This run uses the ASAP7 PDK with modified .lib files. The gates' delay, capacitance and power values were changed, so the results differ from those of the original ASAP7. The other PDK files (.lef, .gds, wire RC) are unchanged.

$ cat src/rtl/mips_pkg.sv
// Shared types and constants for the instruction-memory boot loader.
package mips_pkg;

  typedef enum logic [2:0] {
    StIdle,
    StHdrHi,
    StHdrLo,
    StData,
    StChk,
    StDone,
    StErr
  } ld_state_e;

  localparam int unsigned HDR_BYTES      = 2;
  localparam int unsigned BYTES_PER_WORD = 4;
  localparam int unsigned BYTE_CNT_W     = 2;
  localparam int unsigned HDR_N_W        = 8 * HDR_BYTES;

endpackage

$ cat src/rtl/imem_loader.sv
// Streams a length-prefixed byte image into instruction memory while holding the core in reset.
// Optional trailing XOR checksum byte is enabled by defining IMEM_LOADER_CHECKSUM_EN.
module imem_loader
  import mips_pkg::*;
#(
  parameter int unsigned ADDR_WIDTH  = 8,
  parameter int unsigned INSTR_WIDTH = 32
) (
  input  logic                   CLK,
  input  logic                   RST,
  input  logic                   Start,
  input  logic [7:0]             Byte_In,
  input  logic                   Byte_Valid,
  output logic                   Byte_Ready,
  output logic                   IMEM_WE,
  output logic [ADDR_WIDTH-1:0]  IMEM_Addr,
  output logic [INSTR_WIDTH-1:0] IMEM_WData,
  output logic                   CPU_Hold,
  output logic                   Load_Done,
  output logic                   Load_Err
);

  localparam int unsigned IDX_W = ADDR_WIDTH + 1;
  localparam logic [HDR_N_W:0] MAX_WORDS = (HDR_N_W+1)'(2 ** ADDR_WIDTH);
  localparam logic [BYTE_CNT_W-1:0] LAST_BYTE = BYTE_CNT_W'(BYTES_PER_WORD - 1);

  ld_state_e state_q, state_d;
  logic [HDR_N_W-1:0]     n_q, n_d;
  logic [23:0]            sr_q, sr_d;
  logic [BYTE_CNT_W-1:0]  byte_cnt_q, byte_cnt_d;
  logic [IDX_W-1:0]       idx_q, idx_d;
  logic                   we_q, we_d;
  logic [ADDR_WIDTH-1:0]  addr_q, addr_d;
  logic [INSTR_WIDTH-1:0] wdata_q, wdata_d;
  logic                   done_q, done_d;
  logic                   err_q, err_d;
`ifdef IMEM_LOADER_CHECKSUM_EN
  logic [7:0]             xor_q, xor_d;
`endif

  logic                   accept;
  logic [HDR_N_W-1:0]     n_full;
  logic                   last_word;

  assign Byte_Ready = (state_q == StHdrHi) || (state_q == StHdrLo) ||
                      (state_q == StData)  || (state_q == StChk);
  assign accept     = Byte_Valid & Byte_Ready;
  assign n_full     = {n_q[HDR_N_W-1:8], Byte_In};
  // Index is one bit wider than the address so N = 2^ADDR_WIDTH ends without wrapping.
  assign last_word  = ({{(32-IDX_W){1'b0}}, idx_q} + 32'd1) == {{(32-HDR_N_W){1'b0}}, n_q};

  always_comb begin
    state_d    = state_q;
    n_d        = n_q;
    sr_d       = sr_q;
    byte_cnt_d = byte_cnt_q;
    idx_d      = idx_q;
    we_d       = 1'b0;
    addr_d     = addr_q;
    wdata_d    = wdata_q;
    done_d     = done_q;
    err_d      = err_q;
`ifdef IMEM_LOADER_CHECKSUM_EN
    xor_d      = xor_q;
`endif
    unique case (state_q)
      StIdle, StDone, StErr: begin
        if (Start) begin
          state_d    = StHdrHi;
          done_d     = 1'b0;
          err_d      = 1'b0;
          idx_d      = '0;
          byte_cnt_d = '0;
`ifdef IMEM_LOADER_CHECKSUM_EN
          xor_d      = '0;
`endif
        end
      end
      StHdrHi: begin
        if (accept) begin
          n_d[HDR_N_W-1:8] = Byte_In;
          state_d          = StHdrLo;
        end
      end
      StHdrLo: begin
        if (accept) begin
          n_d = n_full;
          if ({1'b0, n_full} > MAX_WORDS) begin
            state_d = StErr;
            err_d   = 1'b1;
          end else if (n_full == '0) begin
`ifdef IMEM_LOADER_CHECKSUM_EN
            state_d = StChk;
`else
            state_d = StDone;
            done_d  = 1'b1;
`endif
          end else begin
            state_d = StData;
          end
        end
      end
      StData: begin
        if (accept) begin
`ifdef IMEM_LOADER_CHECKSUM_EN
          xor_d = xor_q ^ Byte_In;
`endif
          byte_cnt_d = byte_cnt_q + 1'b1;
          sr_d       = {sr_q[15:0], Byte_In};
          if (byte_cnt_q == LAST_BYTE) begin
            we_d    = 1'b1;
            wdata_d = INSTR_WIDTH'({sr_q, Byte_In});
            addr_d  = idx_q[ADDR_WIDTH-1:0];
            idx_d   = idx_q + 1'b1;
            if (last_word) begin
`ifdef IMEM_LOADER_CHECKSUM_EN
              state_d = StChk;
`else
              state_d = StDone;
              done_d  = 1'b1;
`endif
            end
          end
        end
      end
      StChk: begin
`ifdef IMEM_LOADER_CHECKSUM_EN
        if (accept) begin
          if (Byte_In == xor_q) begin
            state_d = StDone;
            done_d  = 1'b1;
          end else begin
            state_d = StErr;
            err_d   = 1'b1;
          end
        end
`else
        state_d = StErr;
        err_d   = 1'b1;
`endif
      end
      default: state_d = StIdle;
    endcase
  end

  always_ff @(posedge CLK or posedge RST) begin
    if (RST) begin
      state_q    <= StIdle;
      n_q        <= '0;
      sr_q       <= '0;
      byte_cnt_q <= '0;
      idx_q      <= '0;
      we_q       <= 1'b0;
      addr_q     <= '0;
      wdata_q    <= '0;
      done_q     <= 1'b0;
      err_q      <= 1'b0;
`ifdef IMEM_LOADER_CHECKSUM_EN
      xor_q      <= '0;
`endif
    end else begin
      state_q    <= state_d;
      n_q        <= n_d;
      sr_q       <= sr_d;
      byte_cnt_q <= byte_cnt_d;
      idx_q      <= idx_d;
      we_q       <= we_d;
      addr_q     <= addr_d;
      wdata_q    <= wdata_d;
      done_q     <= done_d;
      err_q      <= err_d;
`ifdef IMEM_LOADER_CHECKSUM_EN
      xor_q      <= xor_d;
`endif
    end
  end

  assign IMEM_WE    = we_q;
  assign IMEM_Addr  = addr_q;
  assign IMEM_WData = wdata_q;
  assign CPU_Hold   = (state_q != StDone);
  assign Load_Done  = done_q;
  assign Load_Err   = err_q;

endmodule
$ cat config.mk
export PLATFORM = asap7
export DESIGN_NAME = imem_loader
export DESIGN_NICKNAME = d
export VERILOG_FILES = /design/src/rtl/mips_pkg.sv /design/src/rtl/imem_loader.sv
export SDC_FILE = /design/constraint.sdc
export NUM_CORES = 1
export LEC_CHECK = 0
export BUFFER_PORTS_ARGS = -buffer_cell BUFx2_ASAP7_75t_R
export CAP_MARGIN = 5
export CORE_MARGIN = 1.2
export CORE_UTILIZATION = 35
export CORNER = WC
export DETAILED_ROUTE_END_ITERATION = 6
export REMOVE_ABC_BUFFERS = 1
export SETUP_SLACK_MARGIN = 10.0
export SYNTH_ARGS = -nofsm -noshare
export SYNTH_HDL_FRONTEND = slang
export SYNTH_SLANG_ARGS = --single-unit
export TNS_END_PERCENT = 20
export WC_NLDM_LIB_FILES = /design/modified/asap7sc7p5t_AO_RVT_SS_nldm_211120.lib /design/modified/asap7sc7p5t_INVBUF_RVT_SS_nldm_220122.lib /design/modified/asap7sc7p5t_OA_RVT_SS_nldm_211120.lib /design/modified/asap7sc7p5t_SIMPLE_RVT_SS_nldm_211120.lib /design/modified/asap7sc7p5t_SEQ_RVT_SS_nldm_220123.lib
$ cat constraint.sdc
# times in ps, capacitances in fF
create_clock -name CLK -period 1270 [get_ports CLK]
set_input_delay 190.5 -clock CLK [delete_from_list [all_inputs] [get_ports CLK]]
set_output_delay 190.5 -clock CLK [all_outputs]
set_load 5 [all_outputs]
$ cat asap7_excerpts/config.mk
# From asap7/config.mk (excerpt)
# A value set with ?= is a default, which the design's own settings replace.
export DONT_USE_CELLS          = *x1p*_ASAP7* *xp*_ASAP7*
export DONT_USE_CELLS          += SDF* ICG*
export PLACE_DENSITY ?= 0.60
export MIN_ROUTING_LAYER       ?= M2
export MIN_CLK_ROUTING_LAYER   ?= M4
export MAX_ROUTING_LAYER       ?= M7
$ cat asap7_excerpts/tech.lef
# From asap7/lef/asap7_tech_1x_201209.lef (excerpt)
LAYER M2
  TYPE ROUTING ;
  DIRECTION HORIZONTAL ;
  WIDTH 0.018 ;
  PITCH 0.045 0.036 ;
END M2
LAYER M3
  TYPE ROUTING ;
  DIRECTION VERTICAL ;
  PITCH 0.036 ;
  WIDTH 0.018 ;
END M3
LAYER M4
  TYPE ROUTING ;
  DIRECTION HORIZONTAL ;
  PITCH 0.048 ;
  WIDTH 0.024 ;
END M4
LAYER M5
  TYPE ROUTING ;
  DIRECTION VERTICAL ;
  PITCH 0.048 ;
  WIDTH 0.024 ;
END M5
LAYER M6
  TYPE ROUTING ;
  DIRECTION HORIZONTAL ;
  PITCH 0.064 ;
  WIDTH 0.032 ;
END M6
LAYER M7
  TYPE ROUTING ;
  DIRECTION VERTICAL ;
  PITCH 0.064 ;
  WIDTH 0.032 ;
  TYPE ROUTING ;
  DIRECTION VERTICAL ;
END M7
# From asap7/lef/asap7sc7p5t_28_R_1x_220121a.lef (excerpt)
SITE asap7sc7p5t
  CLASS CORE ;
  SIZE 0.054 BY 0.270 ;
END asap7sc7p5t
$ cat asap7_excerpts/setRC.tcl
# From asap7/setRC.tcl (excerpt)
# Resistance in kohm and capacitance in fF, per um of wire. Final timing uses extracted values instead.
set_layer_rc -layer M2 -resistance 4.62311E-02 -capacitance 1.84542E-01
set_layer_rc -layer M3 -resistance 3.63251E-02 -capacitance 1.53955E-01
set_layer_rc -layer M4 -resistance 2.03083E-02 -capacitance 1.89434E-01
set_layer_rc -layer M5 -resistance 1.93005E-02 -capacitance 1.71593E-01
set_layer_rc -layer M6 -resistance 1.18619E-02 -capacitance 1.76146E-01
set_layer_rc -layer M7 -resistance 1.25311E-02 -capacitance 1.47030E-01
set_wire_rc -signal -resistance 3.23151E-02 -capacitance 1.73323E-01
set_wire_rc -clock -resistance 5.13971E-02 -capacitance 1.44549E-01
$ cat asap7_excerpts/modified/cells.lib
/* modified .lib (not the original values) */
/* Excerpt of the modified library that the flow read. Cells: for some kinds of gate, the type with
   the most total area after synthesis of the first run. It also covers part of the worst setup path
   after layout of the first run. Delay tables are given for some arcs of that path, cut to the rows
   and columns near its slews and loads. The other tables are samples, cut to their first index
   points. Units and nominal conditions, the same in each file, are given once. Other cells,
   attributes and tables are omitted. */
/* /design/modified/asap7sc7p5t_AO_RVT_SS_nldm_211120.lib (modified) */
library (asap7sc7p5t_AO_RVT_SS_nldm_211120) {
  delay_model : table_lookup;
  capacitive_load_unit (1,ff);
  leakage_power_unit : "1pW";
  time_unit : "1ps";
  voltage_unit : "1V";
  nom_voltage : 0.63;
  lu_table_template (delay_template_7x7_x1) {
    variable_1 : input_net_transition;
    variable_2 : total_output_net_capacitance;
  }
  cell (AOI21x1_ASAP7_75t_R) {
    area : 0.11664;
    leakage_power () {
      value : 4413.4;
    }
    pin (Y) {
      direction : output;
      function : "(!A1 * !B) + (!A2 * !B)";
      timing () {
        related_pin : "A2";
        timing_sense : negative_unate;
        timing_type : combinational;
        cell_rise (delay_template_7x7_x1) {
          index_1 ("20, 40, 80");
          index_2 ("0.36, 0.72");
          values ( \
            "13.6319, 15.6223", \
            "16.5679, 18.9589", \
            "20.4861, 23.4745" \
          );
        }
      }
    }
    pin (A1) {
      direction : input;
      capacitance : 0.895621;
    }
    pin (A2) {
      direction : input;
      capacitance : 0.770256;
    }
    pin (B) {
      direction : input;
      capacitance : 0.927724;
    }
  }
}
/* /design/modified/asap7sc7p5t_INVBUF_RVT_SS_nldm_220122.lib (modified) */
library (asap7sc7p5t_INVBUF_RVT_SS_nldm_211120) {
  lu_table_template (delay_template_7x7_x1) {
    variable_1 : input_net_transition;
    variable_2 : total_output_net_capacitance;
  }
  cell (BUFx2_ASAP7_75t_R) {
    area : 0.0729;
    leakage_power () {
      value : 2640.26;
    }
    pin (Y) {
      direction : output;
      function : "A";
      timing () {
        related_pin : "A";
        timing_sense : positive_unate;
        timing_type : combinational;
        cell_rise (delay_template_7x7_x1) {
          index_1 ("160, 320");
          index_2 ("5.76, 11.52, 23.04, 46.08");
          values ( \
            "85.0112, 105.935, 146.873, 228.653", \
            "107.493, 128.141, 169.114, 251.294" \
          );
        }
      }
    }
    pin (A) {
      direction : input;
      capacitance : 0.562215;
    }
  }
  cell (INVx1_ASAP7_75t_R) {
    area : 0.04374;
    leakage_power () {
      value : 1067.81;
    }
    pin (Y) {
      direction : output;
      function : "!A";
    }
    pin (A) {
      direction : input;
      capacitance : 0.532465;
    }
  }
  cell (INVx3_ASAP7_75t_R) {
    area : 0.0729;
    pin (Y) {
      direction : output;
      function : "!A";
      timing () {
        related_pin : "A";
        timing_sense : negative_unate;
        timing_type : combinational;
        cell_rise (delay_template_7x7_x1) {
          index_1 ("80, 160");
          index_2 ("11.52, 23.04, 46.08, 92.16");
          values ( \
            "60.4092, 87.2977, 138.59, 243.016", \
            "81.9344, 117.516, 170.075, 274.646" \
          );
        }
      }
    }
    pin (A) {
      direction : input;
      capacitance : 1.5108;
    }
  }
}
/* /design/modified/asap7sc7p5t_OA_RVT_SS_nldm_211120.lib (modified) */
library (asap7sc7p5t_OA_RVT_SS_nldm_211120) {
  lu_table_template (delay_template_7x7_x1) {
    variable_1 : input_net_transition;
    variable_2 : total_output_net_capacitance;
  }
  power_lut_template (power_template_7x7_x1) {
    variable_1 : input_transition_time;
    variable_2 : total_output_net_capacitance;
  }
  cell (OA21x2_ASAP7_75t_R) {
    area : 0.10206;
    leakage_power () {
      value : 2870.03;
    }
    pin (Y) {
      direction : output;
      function : "(A1 * B) + (A2 * B)";
      timing () {
        related_pin : "A1";
        timing_sense : positive_unate;
        timing_type : combinational;
        cell_rise (delay_template_7x7_x1) {
          index_1 ("5, 10, 20");
          index_2 ("1.44, 2.88");
          values ( \
            "38.9545, 46.4394", \
            "40.9296, 48.4248", \
            "45.3831, 52.8425" \
          );
        }
      }
      internal_power () {
        related_pin : "B";
        when : "(!A1 * A2)";
        rise_power (power_template_7x7_x1) {
          index_1 ("5, 10");
          index_2 ("1.44, 2.88, 5.76");
          values ( \
            "0.0770862, 0.0804726, 0.0836276", \
            "0.0760077, 0.0792747, 0.0824841" \
          );
        }
      }
    }
    pin (A1) {
      direction : input;
      capacitance : 0.477095;
    }
    pin (A2) {
      direction : input;
      capacitance : 0.504919;
    }
    pin (B) {
      direction : input;
      capacitance : 0.494395;
    }
  }
}
/* /design/modified/asap7sc7p5t_SIMPLE_RVT_SS_nldm_211120.lib (modified) */
library (asap7sc7p5t_SIMPLE_RVT_SS_nldm_211120) {
  lu_table_template (delay_template_7x7_x1) {
    variable_1 : input_net_transition;
    variable_2 : total_output_net_capacitance;
  }
  power_lut_template (power_template_7x7_x1) {
    variable_1 : input_transition_time;
    variable_2 : total_output_net_capacitance;
  }
  cell (AND2x2_ASAP7_75t_R) {
    area : 0.08748;
    leakage_power () {
      value : 2755.32;
    }
    pin (Y) {
      direction : output;
      function : "(A * B)";
    }
    pin (A) {
      direction : input;
      capacitance : 0.451971;
    }
    pin (B) {
      direction : input;
      capacitance : 0.495292;
    }
  }
  cell (AND4x1_ASAP7_75t_R) {
    area : 0.10206;
    pin (Y) {
      direction : output;
      function : "(A * B * C * D)";
      timing () {
        related_pin : "A";
        timing_sense : positive_unate;
        timing_type : combinational;
        cell_rise (delay_template_7x7_x1) {
          index_1 ("40, 80, 160, 320");
          index_2 ("1.44, 2.88");
          values ( \
            "86.5808, 103.768", \
            "102.295, 119.898", \
            "124.897, 142.742", \
            "158.814, 177.252" \
          );
        }
      }
    }
    pin (A) {
      direction : input;
      capacitance : 0.558592;
    }
    pin (B) {
      direction : input;
      capacitance : 0.51605;
    }
    pin (C) {
      direction : input;
      capacitance : 0.512382;
    }
    pin (D) {
      direction : input;
      capacitance : 0.531746;
    }
  }
  cell (NAND2x1_ASAP7_75t_R) {
    area : 0.08748;
    leakage_power () {
      value : 1346.27;
    }
    pin (Y) {
      direction : output;
      function : "(!A) + (!B)";
      timing () {
        related_pin : "B";
        timing_sense : negative_unate;
        timing_type : combinational;
        cell_fall (delay_template_7x7_x1) {
          index_1 ("80, 160, 320");
          index_2 ("1.44, 2.88");
          values ( \
            "25.3433, 34.7752", \
            "32.7073, 45.661", \
            "41.1237, 59.1329" \
          );
        }
      }
      internal_power () {
        related_pin : "B";
        rise_power (power_template_7x7_x1) {
          index_1 ("5, 10, 20");
          index_2 ("0.72, 1.44");
          values ( \
            "0.122319, 0.126145", \
            "0.117295, 0.122086", \
            "0.113394, 0.115978" \
          );
        }
      }
    }
    pin (A) {
      direction : input;
      capacitance : 1.09138;
    }
    pin (B) {
      direction : input;
      capacitance : 1.09084;
    }
  }
  cell (NOR2x1_ASAP7_75t_R) {
    area : 0.08748;
    leakage_power () {
      value : 2569.81;
    }
    pin (Y) {
      direction : output;
      function : "(!A * !B)";
      timing () {
        related_pin : "A";
        timing_sense : negative_unate;
        timing_type : combinational;
        cell_rise (delay_template_7x7_x1) {
          index_1 ("5, 10");
          index_2 ("0.72, 1.44, 2.88");
          values ( \
            "20.0804, 26.7765, 40.0226", \
            "22.4306, 29.1764, 42.477" \
          );
        }
      }
    }
    pin (A) {
      direction : input;
      capacitance : 1.00602;
    }
    pin (B) {
      direction : input;
      capacitance : 1.02255;
    }
  }
  cell (OR4x1_ASAP7_75t_R) {
    area : 0.10206;
    leakage_power () {
      value : 2499.74;
    }
    pin (Y) {
      direction : output;
      function : "(A) + (B) + (C) + (D)";
      timing () {
        related_pin : "A";
        timing_sense : positive_unate;
        timing_type : combinational;
        cell_rise (delay_template_7x7_x1) {
          index_1 ("5, 10");
          index_2 ("0.72, 1.44");
          values ( \
            "18.3665, 23.0158", \
            "20.152, 24.8021" \
          );
        }
      }
    }
    pin (A) {
      direction : input;
      capacitance : 0.587227;
    }
    pin (B) {
      direction : input;
      capacitance : 0.540473;
    }
    pin (C) {
      direction : input;
      capacitance : 0.536204;
    }
    pin (D) {
      direction : input;
      capacitance : 0.556443;
    }
  }
  cell (TIEHIx1_ASAP7_75t_R) {
    area : 0.04374;
    leakage_power () {
      value : 2.27961;
    }
    pin (H) {
      direction : output;
      function : "1";
    }
  }
  cell (XNOR2x2_ASAP7_75t_R) {
    area : 0.16038;
    leakage_power () {
      value : 5903.93;
    }
    pin (Y) {
      direction : output;
      function : "(A * B) + (!A * !B)";
      timing () {
        related_pin : "A";
        timing_sense : positive_unate;
        timing_type : combinational;
        when : "B";
        cell_rise (delay_template_7x7_x1) {
          index_1 ("5, 10, 20");
          index_2 ("1.44, 2.88");
          values ( \
            "41.8937, 49.6252", \
            "43.6323, 51.3665", \
            "47.059, 54.779" \
          );
        }
      }
    }
    pin (A) {
      direction : input;
      capacitance : 0.811972;
    }
    pin (B) {
      direction : input;
      capacitance : 0.772912;
    }
  }
}
/* /design/modified/asap7sc7p5t_SEQ_RVT_SS_nldm_220123.lib (modified) */
library (asap7sc7p5t_SEQ_RVT_SS_nldm_220123) {
  lu_table_template (delay_template_7x7) {
    variable_1 : input_net_transition;
    variable_2 : total_output_net_capacitance;
  }
  power_lut_template (passive_power_template_7x1) {
    variable_1 : input_transition_time;
  }
  cell (DFFASRHQNx1_ASAP7_75t_R) {
    area : 0.37908;
    leakage_power () {
      value : 7448.17;
    }
    pin (QN) {
      direction : output;
      function : "IQN";
      timing () {
        related_pin : "CLK";
        timing_sense : non_unate;
        timing_type : rising_edge;
        cell_fall (delay_template_7x7) {
          index_1 ("20, 40, 80");
          index_2 ("2.88, 5.76, 11.52");
          values ( \
            "90.8294, 107.882, 135.008", \
            "96.568, 113.609, 140.764", \
            "105.742, 122.8, 149.959" \
          );
        }
      }
    }
    pin (CLK) {
      direction : input;
      capacitance : 0.468701;
      internal_power () {
        when : "(!D * !RESETN * !SETN * !QN)";
        rise_power (passive_power_template_7x1) {
          index_1 ("5, 10");
          values ( \
            "0.15071, 0.149594" \
          );
        }
      }
    }
    pin (D) {
      direction : input;
      capacitance : 0.570036;
    }
    pin (RESETN) {
      direction : input;
      capacitance : 0.760347;
    }
    pin (SETN) {
      direction : input;
      capacitance : 1.10852;
    }
    ff (IQN,IQNN) {
      clear : "!SETN";
      clocked_on : "CLK";
      next_state : "!D";
      preset : "!RESETN";
    }
  }
}
Results with the modified .lib:
==> Word-level counts from Yosys, hierarchy flattened <==
Index checks and enable logic that the tools add are counted.
{ "totals": {"inputBits": 12, "regBits": 97} }
{ "op_classes": {"n_addsub": 3, "order_cmp": 1, "mux": 32, "bitwise": 2, "reduce_logical": 18, "eq_ne": 18} }
{ "op_table": {"columns": ["op", "count"], "rows": [
  ["$mux W9", 3],
  ["$mux W3", 8],
  ["$pmux W9 S2", 1],
  ["$eq A10 B16 Y1", 1],
  ["$gt A16 B9 Y1 const B", 1],
  ["$logic_not A16 Y1", 1],
  ["$pmux W8 S2", 1],
  ["$pmux W3 S5", 1],
  ["$mux W1", 12],
  ["$ne A2 B2 Y1 const B", 6],
  ["$add A9 B1 Y10 const B", 1],
  ["$add A9 B1 Y9 const B", 1],
  ["$eq A3 B3 Y1 const B", 3],
  ["$reduce_and A3 Y1", 3],
  ["$mux W8", 1],
  ["$reduce_and A4 Y1", 2],
  ["$reduce_and A8 Y1", 1],
  ["$eq A3 B2 Y1 const B", 2],
  ["$ne A2 B1 Y1 const B", 3],
  ["$pmux W1 S3", 2],
  ["$reduce_and A6 Y1", 1],
  ["$reduce_bool A3 Y1", 2],
  ["$mux W2", 2],
  ["$pmux W2 S2", 1],
  ["11 further kinds", 14]
]} }

==> Longest topological paths before layout <==
Gate-level depths: netlist of the first run.
{ "logic_depth": {"depth_word": 7, "mapped_depth": 9} }

==> Worst setup path before layout of the first run <==
OpenSTA, ideal clock, no wires.
{ "synth_timing": {"path_type": "input -> register", "startpoint": "input port Byte_Valid", "endpoint": "register addr_q[5], in the netlist IMEM_Addr[5]", "arrival_time_ps": 583.5, "setup_time_ps": 30.0, "path_slack_ps": 656.5, "cell_stages": 7, "required_ps": 1240.0, "cell_sequence": "BUFx2 -> AND4x1 -> NAND2x1 -> INVx1 -> BUFx3 -> BUFx2 -> OA21x2"} }
{ "synth_between": {"elab_chain_len": 2} }
{ "synth_rtl": {"columns": ["item", "line_no", "rtl"], "rows": [
  ["start, declared", "imem_loader.sv:13", "input logic Byte_Valid,"],
  ["$and A1 B1 Y1", "imem_loader.sv:47", "assign accept = Byte_Valid & Byte_Ready;"],
  ["$reduce_and A3 Y1 (no source line)", null, null],
  ["end signal, assigned", "imem_loader.sv:168", "addr_q <= addr_d;"],
  ["end, declared", "imem_loader.sv:33", "logic [ADDR_WIDTH-1:0] addr_q, addr_d;"]
]} }
No other way between the ends.
A chain may end at the register's enable or synchronous reset.

==> Final worst setup path of the first run <==
{ "layout_timing": {"startpoint": "register state_q[0]", "endpoint": "register idx_q[1]"} }
{ "layout_between": {"elab_chain_len": 7, "elab_cells_between_ends": 18, "cone_classes": "eq/ne: 9; mux: 1; bitwise: 1; reduce/logical: 7"} }
{ "layout_rtl": {"columns": ["item", "line_no", "rtl"], "rows": [
  ["start, declared", "imem_loader.sv:27", "ld_state_e state_q, state_d;"],
  ["start signal, assigned", "imem_loader.sv:148", "state_q <= StIdle;"],
  ["start signal, assigned", "imem_loader.sv:162", "state_q <= state_d;"],
  ["$eq A3 B1 Y1 or $eq A3 B2 Y1 (tied branches)", "imem_loader.sv:45", "assign Byte_Ready = (state_q == StHdrHi) || (state_q == StHdrLo) ||"],
  ["$logic_or A1 B1 Y1 (2 in series)", "imem_loader.sv:45", null],
  ["$logic_or A1 B1 Y1", "imem_loader.sv:46", "(state_q == StData) || (state_q == StChk);"],
  ["$and A1 B1 Y1", "imem_loader.sv:47", null],
  ["$ne A2 B2 Y1 (no source line)", null, null],
  ["$reduce_and A4 Y1 (no source line)", null, null],
  ["end signal, assigned", "imem_loader.sv:166", "idx_q <= idx_d;"],
  ["end, declared", "imem_loader.sv:31", "logic [IDX_W-1:0] idx_q, idx_d;"]
]} }
Parallel ways exist; a longest one is shown, timed or not.

==> Use of the excerpt's cells after synthesis of the first run <==
{ "synth_cell_usage": {"columns": ["cell", "count", "total_area_um2"], "rows": [
  ["DFFASRHQNx1", 97, 36.771],
  ["OA21x2", 67, 6.838],
  ["NAND2x1", 61, 5.336],
  ["AOI21x1", 24, 2.799],
  ["INVx1", 64, 2.799],
  ["XNOR2x2", 12, 1.925],
  ["BUFx2", 24, 1.750],
  ["AND2x2", 18, 1.575],
  ["OR4x1", 8, 0.816],
  ["AND4x1", 6, 0.612],
  ["NOR2x1", 4, 0.350],
  ["TIEHIx1", 1, 0.044],
  ["other types (28)", 95, 10.833],
  ["total", 481, 72.448]
]} }

==> Slew, load and delay along the final worst setup path of the first run <==
Loads are pin plus wire capacitance. Wire resistance can move a delay away from a plain table lookup.
{ "layout_path_start": {"path_type": "register -> register", "launch_clk_at_ps": 109.6} }
{ "layout_arcs": {"columns": ["cell", "pins", "edge_in_out", "input_wire_delay_ps", "in_slew_ps", "fanout", "load_fF", "cell_delay_ps", "t_out_ps"], "rows": [
  ["DFFASRHQNx1", "CLK -> QN", "rise -> fall", 0.0, 47.0, 11, 8.76, 128.8, 238.5],
  ["INVx1", "A -> Y", "fall -> rise", 0.9, 100.1, 8, 6.28, 85.0, 324.4],
  ["AND4x1", "A -> Y", "rise -> rise", 0.6, 116.5, 2, 1.71, 116.0, 441.0],
  ["NAND2x1", "A -> Y", "rise -> fall", 0.1, 61.5, 14, 12.19, 64.4, 505.5],
  ["INVx3", "A -> Y", "fall -> rise", 2.5, 137.0, 43, 39.84, 137.0, 645.0],
  ["BUFx2", "A -> Y", "rise -> rise", 5.4, 239.8, 24, 19.95, 143.6, 794.0],
  ["NAND2x1", "B -> Y", "rise -> fall", 7.7, 177.6, 3, 2.51, 43.6, 845.3],
  ["AOI21x1", "A2 -> Y", "fall -> rise", 0.1, 54.4, 1, 0.52, 19.2, 864.6],
  ["AO21x1", "B -> Y", "rise -> rise", 0.0, 31.5, 1, 0.62, 22.9, 887.5]
]} }
{ "layout_capture": {"arrival_time_ps": 887.6, "required_ps": 1357.0, "path_slack_ps": 469.4} }

Results with the modified .lib:
==> results of run 1 <==
[per-stage QoR]
stage                     power (W)  hold WS [ps]  area [um2]  util (%)
after floorplan            0.000151          64.7        74.2         -
after global placement     0.000173          68.6        81.7      40.6
after detailed placement   0.000174          67.9        81.7      40.6
after CTS                  0.000207          68.9        83.0      41.3
after global routing       0.000215          72.1        83.0      41.3
final                      0.000205          67.2        83.0      41.3
[worst max-delay path, cell delays in order, from the launching register on]
cell         delay [ps]
DFFASRHQNx1         129
INVx1                85
AND4x1              116
NAND2x1              64
INVx3               137
BUFx2               144
NAND2x1              44
AOI21x1              19
AO21x1               23
[cell type report]
cell class	instances	area, um2	share of cell area (%)
clock buffer	9	0.919	1.11
clock inverter	7	0.423	0.509
inverter	65	2.99	3.60
multi-input combinational	287	30.2	36.4
sequential	97	36.8	44.3
tap	104	3.03	3.65
tie	97	4.24	5.11
timing repair buffer	60	4.39	5.29
[per-layer routing]
| layer | wire, um | track usage (%) | up-vias |
|---|---|---|---|
| M7 | 0 | 0 | - |
| M6 | 0 | 0 | 0 |
| M5 | 30 | 1.55 | 0 |
| M4 | 92 | 1.70 | 39 |
| M3 | 661 | 11.9 | 209 |
| M2 | 559 | 14.1 | 2663 |
| M1 | - | - | 1745 |
[state kept, by name, summed over array words and instances, names as in the netlist]
| signal | cells |
|---|---|
| IMEM_WData | 32 |
| Load_Err | 1 |
| state_q | 3 |
| sr_q | 24 |
| byte_cnt_q | 2 |
| idx_q | 9 |
| Load_Done | 1 |
| n_q | 16 |
| IMEM_WE | 1 |
| IMEM_Addr | 8 |
[where the power goes]
group	leakage (nW)	internal (W)	total [W]	switching, W
registers	478	0.0000658	0.0000790	0.0000126
logic	750	0.0000314	0.0000927	0.0000605
clock network	28.8	0.00000941	0.0000335	0.0000241
[path summary, 6_finish.rpt]
path / end / depth (start not counted) / startpoint
worst max-delay path: idx_q[1] / 8 / state_q[0]
worst min-delay path: Load_Err / 1 / Load_Err
worst max register to register: idx_q[1] / 8 / state_q[0]
worst min register to register: Load_Err / 1 / Load_Err
max in group asynchronous: n_q[10] / 3 / RST
min in group asynchronous: IMEM_WE / 2 / RST
[kinds of logic after synthesis]
kind of cell	count (synthesis)	share of synthesized area, %
other	1	0.0604
AOI/OAI and AO/OA	132	19.7
xor gates and xnor gates	21	4.67
and+or+nand+nor	134	17.4
buffers and inverters	96	7.45
DFF	97	50.8
[synthesized netlist by cell type (6+ instances only)]
cell	number	area share, %
AND2x2	18	2.2
AND3x1	10	1.2
AND4x1	6	0.85
AO21x1	18	2.2
AOI21x1	24	3.9
BUFx2	24	2.4
DFFASRHQNx1	97	51
INVx1	64	3.9
NAND2x1	61	7.4
OA21x2	67	9.4
OAI21x1	8	1.3
OR3x1	7	0.85
OR4x1	8	1.1
XNOR2x2	12	2.7
XOR2x2	8	1.8
==> flow_summary.json, run 1 <==
{
  "r2r_slack_ps": 469,
  "clkTransAtPathRegs_ps": 47,
  "fin_cells": 726,
  "drt_iter0_markers": 137,
  "cts_tree": "built",
  "dieArea_um2": 282,
  "wl_per_cell_um": 1.85,
  "io_buffers": 56,
  "tns_ps": 0,
  "dr.pass1.iters": 3,
  "io_pins": 57,
  "finalClockSkew_ps": 7.86,
  "gp_congestion": 0.543,
  "post_cts_resized": 0,
  "grt_pass1_vias": 4261,
  "place_inst": 710,
  "core_um2": 201,
  "ys_warn_count": 1,
  "wl_mm": 1.34,
  "vias": 4656,
  "worst_pin_slew_ps": 272,
  "num_rows": 52,
  "cp.required_ps": 1357,
  "crit_arrival_ps": 888,
  "slew_headroom_pct": 15.1,
  "synth_area_um2": 72.4,
  "area_growth_pct": 14.6,
  "synth_cell_types": 40,
  "period_needed_ps": 801,
  "nFillCells": 1012,
  "numCtsBuffers": 9,
  "drive_above_1_share_pct": 31.8,
  "synth-async-reset-ratio_pct": 100,
  "start_util_pct": 36.1,
  "drc_errors": 0,
  "synth_flop_cell": "DFFASRHQNx1",
  "setup_viol": 0,
  "hold_class": "reg2reg",
  "clock_sinks": 97,
  "fin_crit_sh_pct": 63.0,
  "root_buffer": "BUFx4",
  "max_cap_viol_count": 0,
  "leakage_nw": 1260,
  "rsz0062_at_grt": "no",
  "htreeDepth": 3,
  "final_cell_mix": "DFFASRHQNx1, TIEHIx1, OA21x2",
  "synth-seq-area-share_pct": 50.8,
  "cts_hold_buf": 0,
  "fin_nets": 629,
  "insertion_delay_ps": 110,
  "synth-seq-cells": 97,
  "antenna_left": 0,
  "outcome": "finished, final reports clean",
  "postCtsSetupRepairBufs": 0,
  "synth_cells": 481,
  "grt_max_degree": 51,
  "endpoint_kind": "flop",
  "dp_hpwl_um": 961,
  "antenna_cells": 0,
  "die_w_um": 16.8,
  "die_h_um": 16.8,
  "path_max_fanout": 43,
  "maxSlewViolCount": 0,
  "peakVddDrop_mv": 0.743,
  "grt_first_pass_wirelength_mm": 2.20,
  "vias_per_cell": 6.41,
  "max_freq_mhz": 1250,
  "avgSynthCellArea_um2": 0.151,
  "grt_use_total_pct": 5.99,
  "cts_max_path_buffers": 2,
  "finalHoldViolations": 0,
  "critPathKind": "reg2reg",
  "overflow": 0,
  "power_density_mw_per_mm2": 2470,
  "post-place-ws_ps": 453,
  "start_kind": "flop",
  "fin_ws_ps": 469
}
Power figures use the tool's default switching activity.
==> run 2, diff against run 1 <==
Clock period 1270 ps to 710 ps, I/O delays scaled along.
Results with the modified .lib:
==> run 2 against run 1 <==
  * Critical path depth down 2
  * Register-to-register slack lost 350 ps
  * Sequential power grew 77%
  * First-iteration DRC count shrank 3.6%
  * Wire length up 1.3%
  * Global-route usage grew 0.15 points
  * Combinational power rose by 78%
  * Largest power group unchanged
  * Highest routed layer unchanged
==> flow_summary.json, run 2 (synthesis results as in run 1) <==
{
  "power_density_mw_per_mm2": 4470,
  "setup_viol": 0,
  "m3_usage_pct": 11.9,
  "numCtsBuffers": 9,
  "vias_per_cell": 6.42,
  "top_usage_layer": "M2",
  "grt_pass1_vias": 4363,
  "cp_slowest_cell": "DFFASRHQNx1",
  "critPathKind": "reg2reg",
  "path_max_fanout": 12,
  "peakVddDrop_mv": 1.27,
  "overflow": 0,
  "dr.pass1.iters": 3,
  "cp_slowest_stage_delay_ps": 132,
  "wl_per_cell_um": 1.87,
  "path_common_cell": "OR5x1",
  "hold_class": "in2reg",
  "outcome": "finished, final reports clean",
  "vias": 4689,
  "antenna_cells": 0,
  "post-place-ws_ps": 125,
  "cts_tree": "built",
  "fin_cells": 730,
  "start_util_pct": 36.1,
  "globalRoutem4Util_pct": 1.44,
  "insertion_delay_ps": 112,
  "grt_use_total_pct": 6.14,
  "finalHoldViolations": 0,
  "post_cts_resized": 0,
  "max_freq_mhz": 1700,
  "die_h_um": 16.8,
  "wl_mm": 1.36,
  "antenna_left": 0,
  "period_needed_ps": 590,
  "worstPathCellList": "OR5x2 > XNOR2x2 > OR5x1 > OR5x1 > NAND3x1 > AND3x2",
  "place_inst": 714,
  "stdcell_area_um2": 84.2,
  "core_um2": 201,
  "start_kind": "flop",
  "finalClockSkew_ps": 9.26,
  "fin_crit_sh_pct": 83.0,
  "fin_ws_ps": 120,
  "io_buffers": 56,
  "route.m4.wl_um": 106,
  "r2r_slack_ps": 120,
  "cts_max_path_buffers": 2,
  "drc_errors": 0,
  "slew_headroom_pct": 26.3,
  "max_cap_viol_count": 0,
  "use_m2_pct": 14.7,
  "clock_sinks": 97,
  "root_buffer": "BUFx4",
  "fin_nets": 633,
  "area_growth_pct": 16.2,
  "io_pins": 57,
  "final_cell_mix": "DFFASRHQNx1, TIEHIx1, OA21x2",
  "gp_congestion": 0.572,
  "crit_buf_inv": 0,
  "endpoint_kind": "flop",
  "drt_iter0_markers": 132,
  "num_rows": 52,
  "wl_m2_um": 546,
  "finalPower_w": 0.000376,
  "cp.required_ps": 795,
  "drive_above_1_share_pct": 32.7,
  "clkTransAtPathRegs_ps": 52,
  "cpLargestDelayFamily": "simple AND/OR/NAND/NOR gates",
  "die_w_um": 16.8,
  "dp_hpwl_um": 967,
  "htreeDepth": 3,
  "leakage_nw": 1290,
  "dieArea_um2": 282,
  "maxSlewViolCount": 0,
  "crit_arrival_ps": 674,
  "grt_first_pass_wirelength_mm": 2.24,
  "worst_pin_slew_ps": 236,
  "rsz0062_at_grt": "no",
  "largest_register_ff_count": 32,
  "cts_hold_buf": 0,
  "postCtsSetupRepairBufs": 0,
  "grt_max_degree": 57,
  "placed_area_um2": 82.1,
  "wl_m3_um": 667
}
==> run 2: cell count changes in the layout (fill, tap and decap cells not counted), sizes merged <==
cell,previous run,this run
INV,72,68
CKINVDC,0,2
BUF,69,75
==> run 2: power by group <==
part	switching (W)	internal, W	leakage (nW)
registers	0.0000221	0.000118	478
clock network	0.0000469	0.0000241	43.0
logic	0.000108	0.0000567	765
==> run 2: worst reg2reg max path, delay by kind of cell (launching register included) <==
kind,cells,stage delay (ps)
xor gates and xnor gates,1,75
DFF,1,132
and+or+nand+nor,5,357
==> run 2: area by class of cell <==
cell class | count | area (um2)
sequential | 97 | 36.8
tie | 97 | 4.24
timing repair buffer | 64 | 4.78
fill | 1025 | 117
inverter | 65 | 2.99
multi-input combinational | 287 | 30.2
clock inverter | 5 | 0.889
tap | 104 | 3.03
clock buffer | 11 | 1.27
==> run 2: worst paths after layout <==
kind                            start        end  cells past startpoint
setup / recovery             idx_q[0]  Load_Done                      6
hold / removal             Byte_In[5]     n_q[5]                      2
setup reg to reg             idx_q[0]  Load_Done                      6
hold reg to reg              Load_Err   Load_Err                      1
max in group asynchronous         RST     n_q[0]                      3
min in group asynchronous         RST    IMEM_WE                      2
==> run 2: per-layer routing <==
layer,vias up,part of all wire [%]
M6,0,0
M3,243,49
M1,1752,-
M7,-,0
M5,0,3.1
M2,2647,40
M4,47,7.8
==> run 2: through the flow <==
stage | hold WS (ps) | utilization [%] | setup TNS [ps]
floorplan | 64.7 | - | -15803
global placement | 68.3 | 40.8 | 0
detailed placement | 68.5 | 40.8 | 0
CTS | 48.2 | 41.9 | 0
global route | 43.0 | 41.9 | 0
finish | 50.6 | 41.9 | 0
==> run 3, diff against run 2 <==
Clock period 710 ps to 590 ps, I/O delays scaled along.
Results with the modified .lib:
==> run 3 against run 2 <==
  * Clock-buffer cell count unchanged
  * Power up 22%
  * First-iteration DRC count increased by 2.3%
  * Critical path type unchanged
  * Utilization is 0.41 points higher
  * Largest cell class unchanged
  * Register-to-register slack lost 88 ps
  * Sequential power is 16% higher
  * Wire length grew 0.66%
  * Non-clock buffer count grew 9
  * Cell count up 1.2%
  * Critical path depth is the same
==> flow_summary.json, run 3 (synthesis results as in run 1) <==
{
  "outcome": "finished, final reports clean",
  "leakage_nw": 1310,
  "rr_worst_depth": 6,
  "io_pins": 57,
  "place_inst": 723,
  "hold_class": "in2async",
  "cts_hold_buf": 0,
  "num_rows": 52,
  "insertion_delay_ps": 113,
  "fin_nets": 642,
  "crit_arrival_ps": 642,
  "dp_hpwl_um": 983,
  "cts_max_path_buffers": 2,
  "dieArea_um2": 282,
  "root_buffer": "BUFx4",
  "drt_iter0_markers": 135,
  "largest_register_ff_count": 32,
  "setup_viol": 0,
  "cts_tree": "built",
  "gp_congestion": 0.547,
  "cp.required_ps": 675,
  "worst_pin_slew_ps": 214,
  "antenna_left": 0,
  "area_growth_pct": 17.4,
  "placed_area_um2": 82.8,
  "grt_pass1_vias": 4422,
  "fin_cells": 739,
  "endpoint_kind": "flop",
  "rsz0062_at_grt": "no",
  "grt_use_total_pct": 6.18,
  "period_needed_ps": 557,
  "numCtsBuffers": 9,
  "postCtsSetupRepairBufs": 0,
  "max_freq_mhz": 1800,
  "fin_crit_sh_pct": 94.4,
  "critPathKind": "reg2reg",
  "stdcell_area_um2": 85.0,
  "final_cell_mix": "DFFASRHQNx1, TIEHIx1, OA21x2, BUFx2, INVx1",
  "drive_above_1_share_pct": 33.7,
  "grt_max_degree": 51,
  "start_kind": "flop",
  "die_w_um": 16.8,
  "peakVddDrop_mv": 1.44,
  "vias_per_cell": 6.30,
  "drc_errors": 0,
  "slew_headroom_pct": 33.0,
  "wl_mm": 1.37,
  "finalClockSkew_ps": 9.51,
  "clock_sinks": 97,
  "r2r-start": "idx_q[4]",
  "path_max_fanout": 11,
  "post_cts_resized": 0,
  "die_h_um": 16.8,
  "antenna_cells": 0,
  "io_buffers": 56,
  "start_util_pct": 36.1,
  "wl_per_cell_um": 1.86,
  "core_um2": 201,
  "htreeDepth": 3,
  "max_cap_viol_count": 0,
  "overflow": 0,
  "dr.pass1.iters": 3,
  "vias": 4655,
  "nFillCells": 1015,
  "clkTransAtPathRegs_ps": 51,
  "power_density_mw_per_mm2": 5390,
  "finalHoldViolations": 0,
  "r2r_end": "Load_Done",
  "grt_first_pass_wirelength_mm": 2.25,
  "maxSlewViolCount": 0,
  "r2r_slack_ps": 33
}
-- run 3: cell types whose count changed in the layout (fill, tap and decap cells not counted), sizes merged --
| cell | before | now |
|---|---|---|
| BUF | 75 | 84 |
-- run 3: metal layers --
metal | global-route usage [%] | wire [um] | vias up | share of wire [%]
M5 | 2.10 | 39 | 0 | 2.8
M1 | - | - | 1770 | -
M6 | 0 | 0 | 0 | 0
M3 | 12.1 | 673 | 200 | 49
M7 | 0 | 0 | - | 0
M4 | 1.48 | 99 | 44 | 7.2
M2 | 14.6 | 559 | 2641 | 41
-- run 3: worst max path at each step --
stage / start / endpoint / slack [ps] / cells after the start
6_report: idx_q[4] / Load_Done / 33 / 6
5_1_grt: idx_q[4] / Load_Done / 22 / 6
4_1_cts: idx_q[4] / Load_Done / 31 / 6
3_5_place_dp: idx_q[4] / Load_Done / 42 / 6
3_3_place_gp: idx_q[1] / Load_Done / 48 / 6
2_1_floorplan: state_q[0] / IMEM_Addr[0] / -539 / 5
-- run 3: layout make-up --
cell class	count	area [um2]	share of cell area [%]
clock buffers	11	1.36	1.59
clock inverters	5	0.846	0.995
inverters	65	2.99	3.52
multi-input cells	287	30.2	35.6
flip-flops and latches	97	36.8	43.2
well taps	104	3.03	3.57
tie cells	97	4.24	4.99
repair buffers	73	5.55	6.53
-- run 3: power by group --
part / switching [W] / internal, W / total [W]
Sequential: 0.0000205 / 0.000142 / 0.000163
Combinational: 0.000138 / 0.0000706 / 0.000209
Clock: 0.0000565 / 0.0000304 / 0.0000869
Total: 0.000215 / 0.000243 / 0.000459
-- run 3: worst max-delay path, cell delays in order (launching register included) --
cell and delay, ps:
DFFASRHQNx1 108, OR5x2 112, XNOR2x2 73, OR5x1 60, OR5x1 80, NAND3x1 27
AND3x2 67
-- run 3: per-stage QoR --
stage | setup TNS, ps | hold WS, ps | utilization (%) | worst slack [ps] | total power, W
5_1_grt | 0 | 20.8 | 42.3 | 21.9 | 0.000480
3_3_place_gp | 0 | 68.9 | 41.2 | 48.4 | 0.000376
4_1_cts | 0 | 25.9 | 42.3 | 31.1 | 0.000463
2_1_floorplan | -22850 | 64.7 | - | -539 | 0.000324
6_report | 0 | 27.6 | 42.3 | 32.9 | 0.000459
3_5_place_dp | 0 | 69.6 | 41.2 | 42.1 | 0.000377
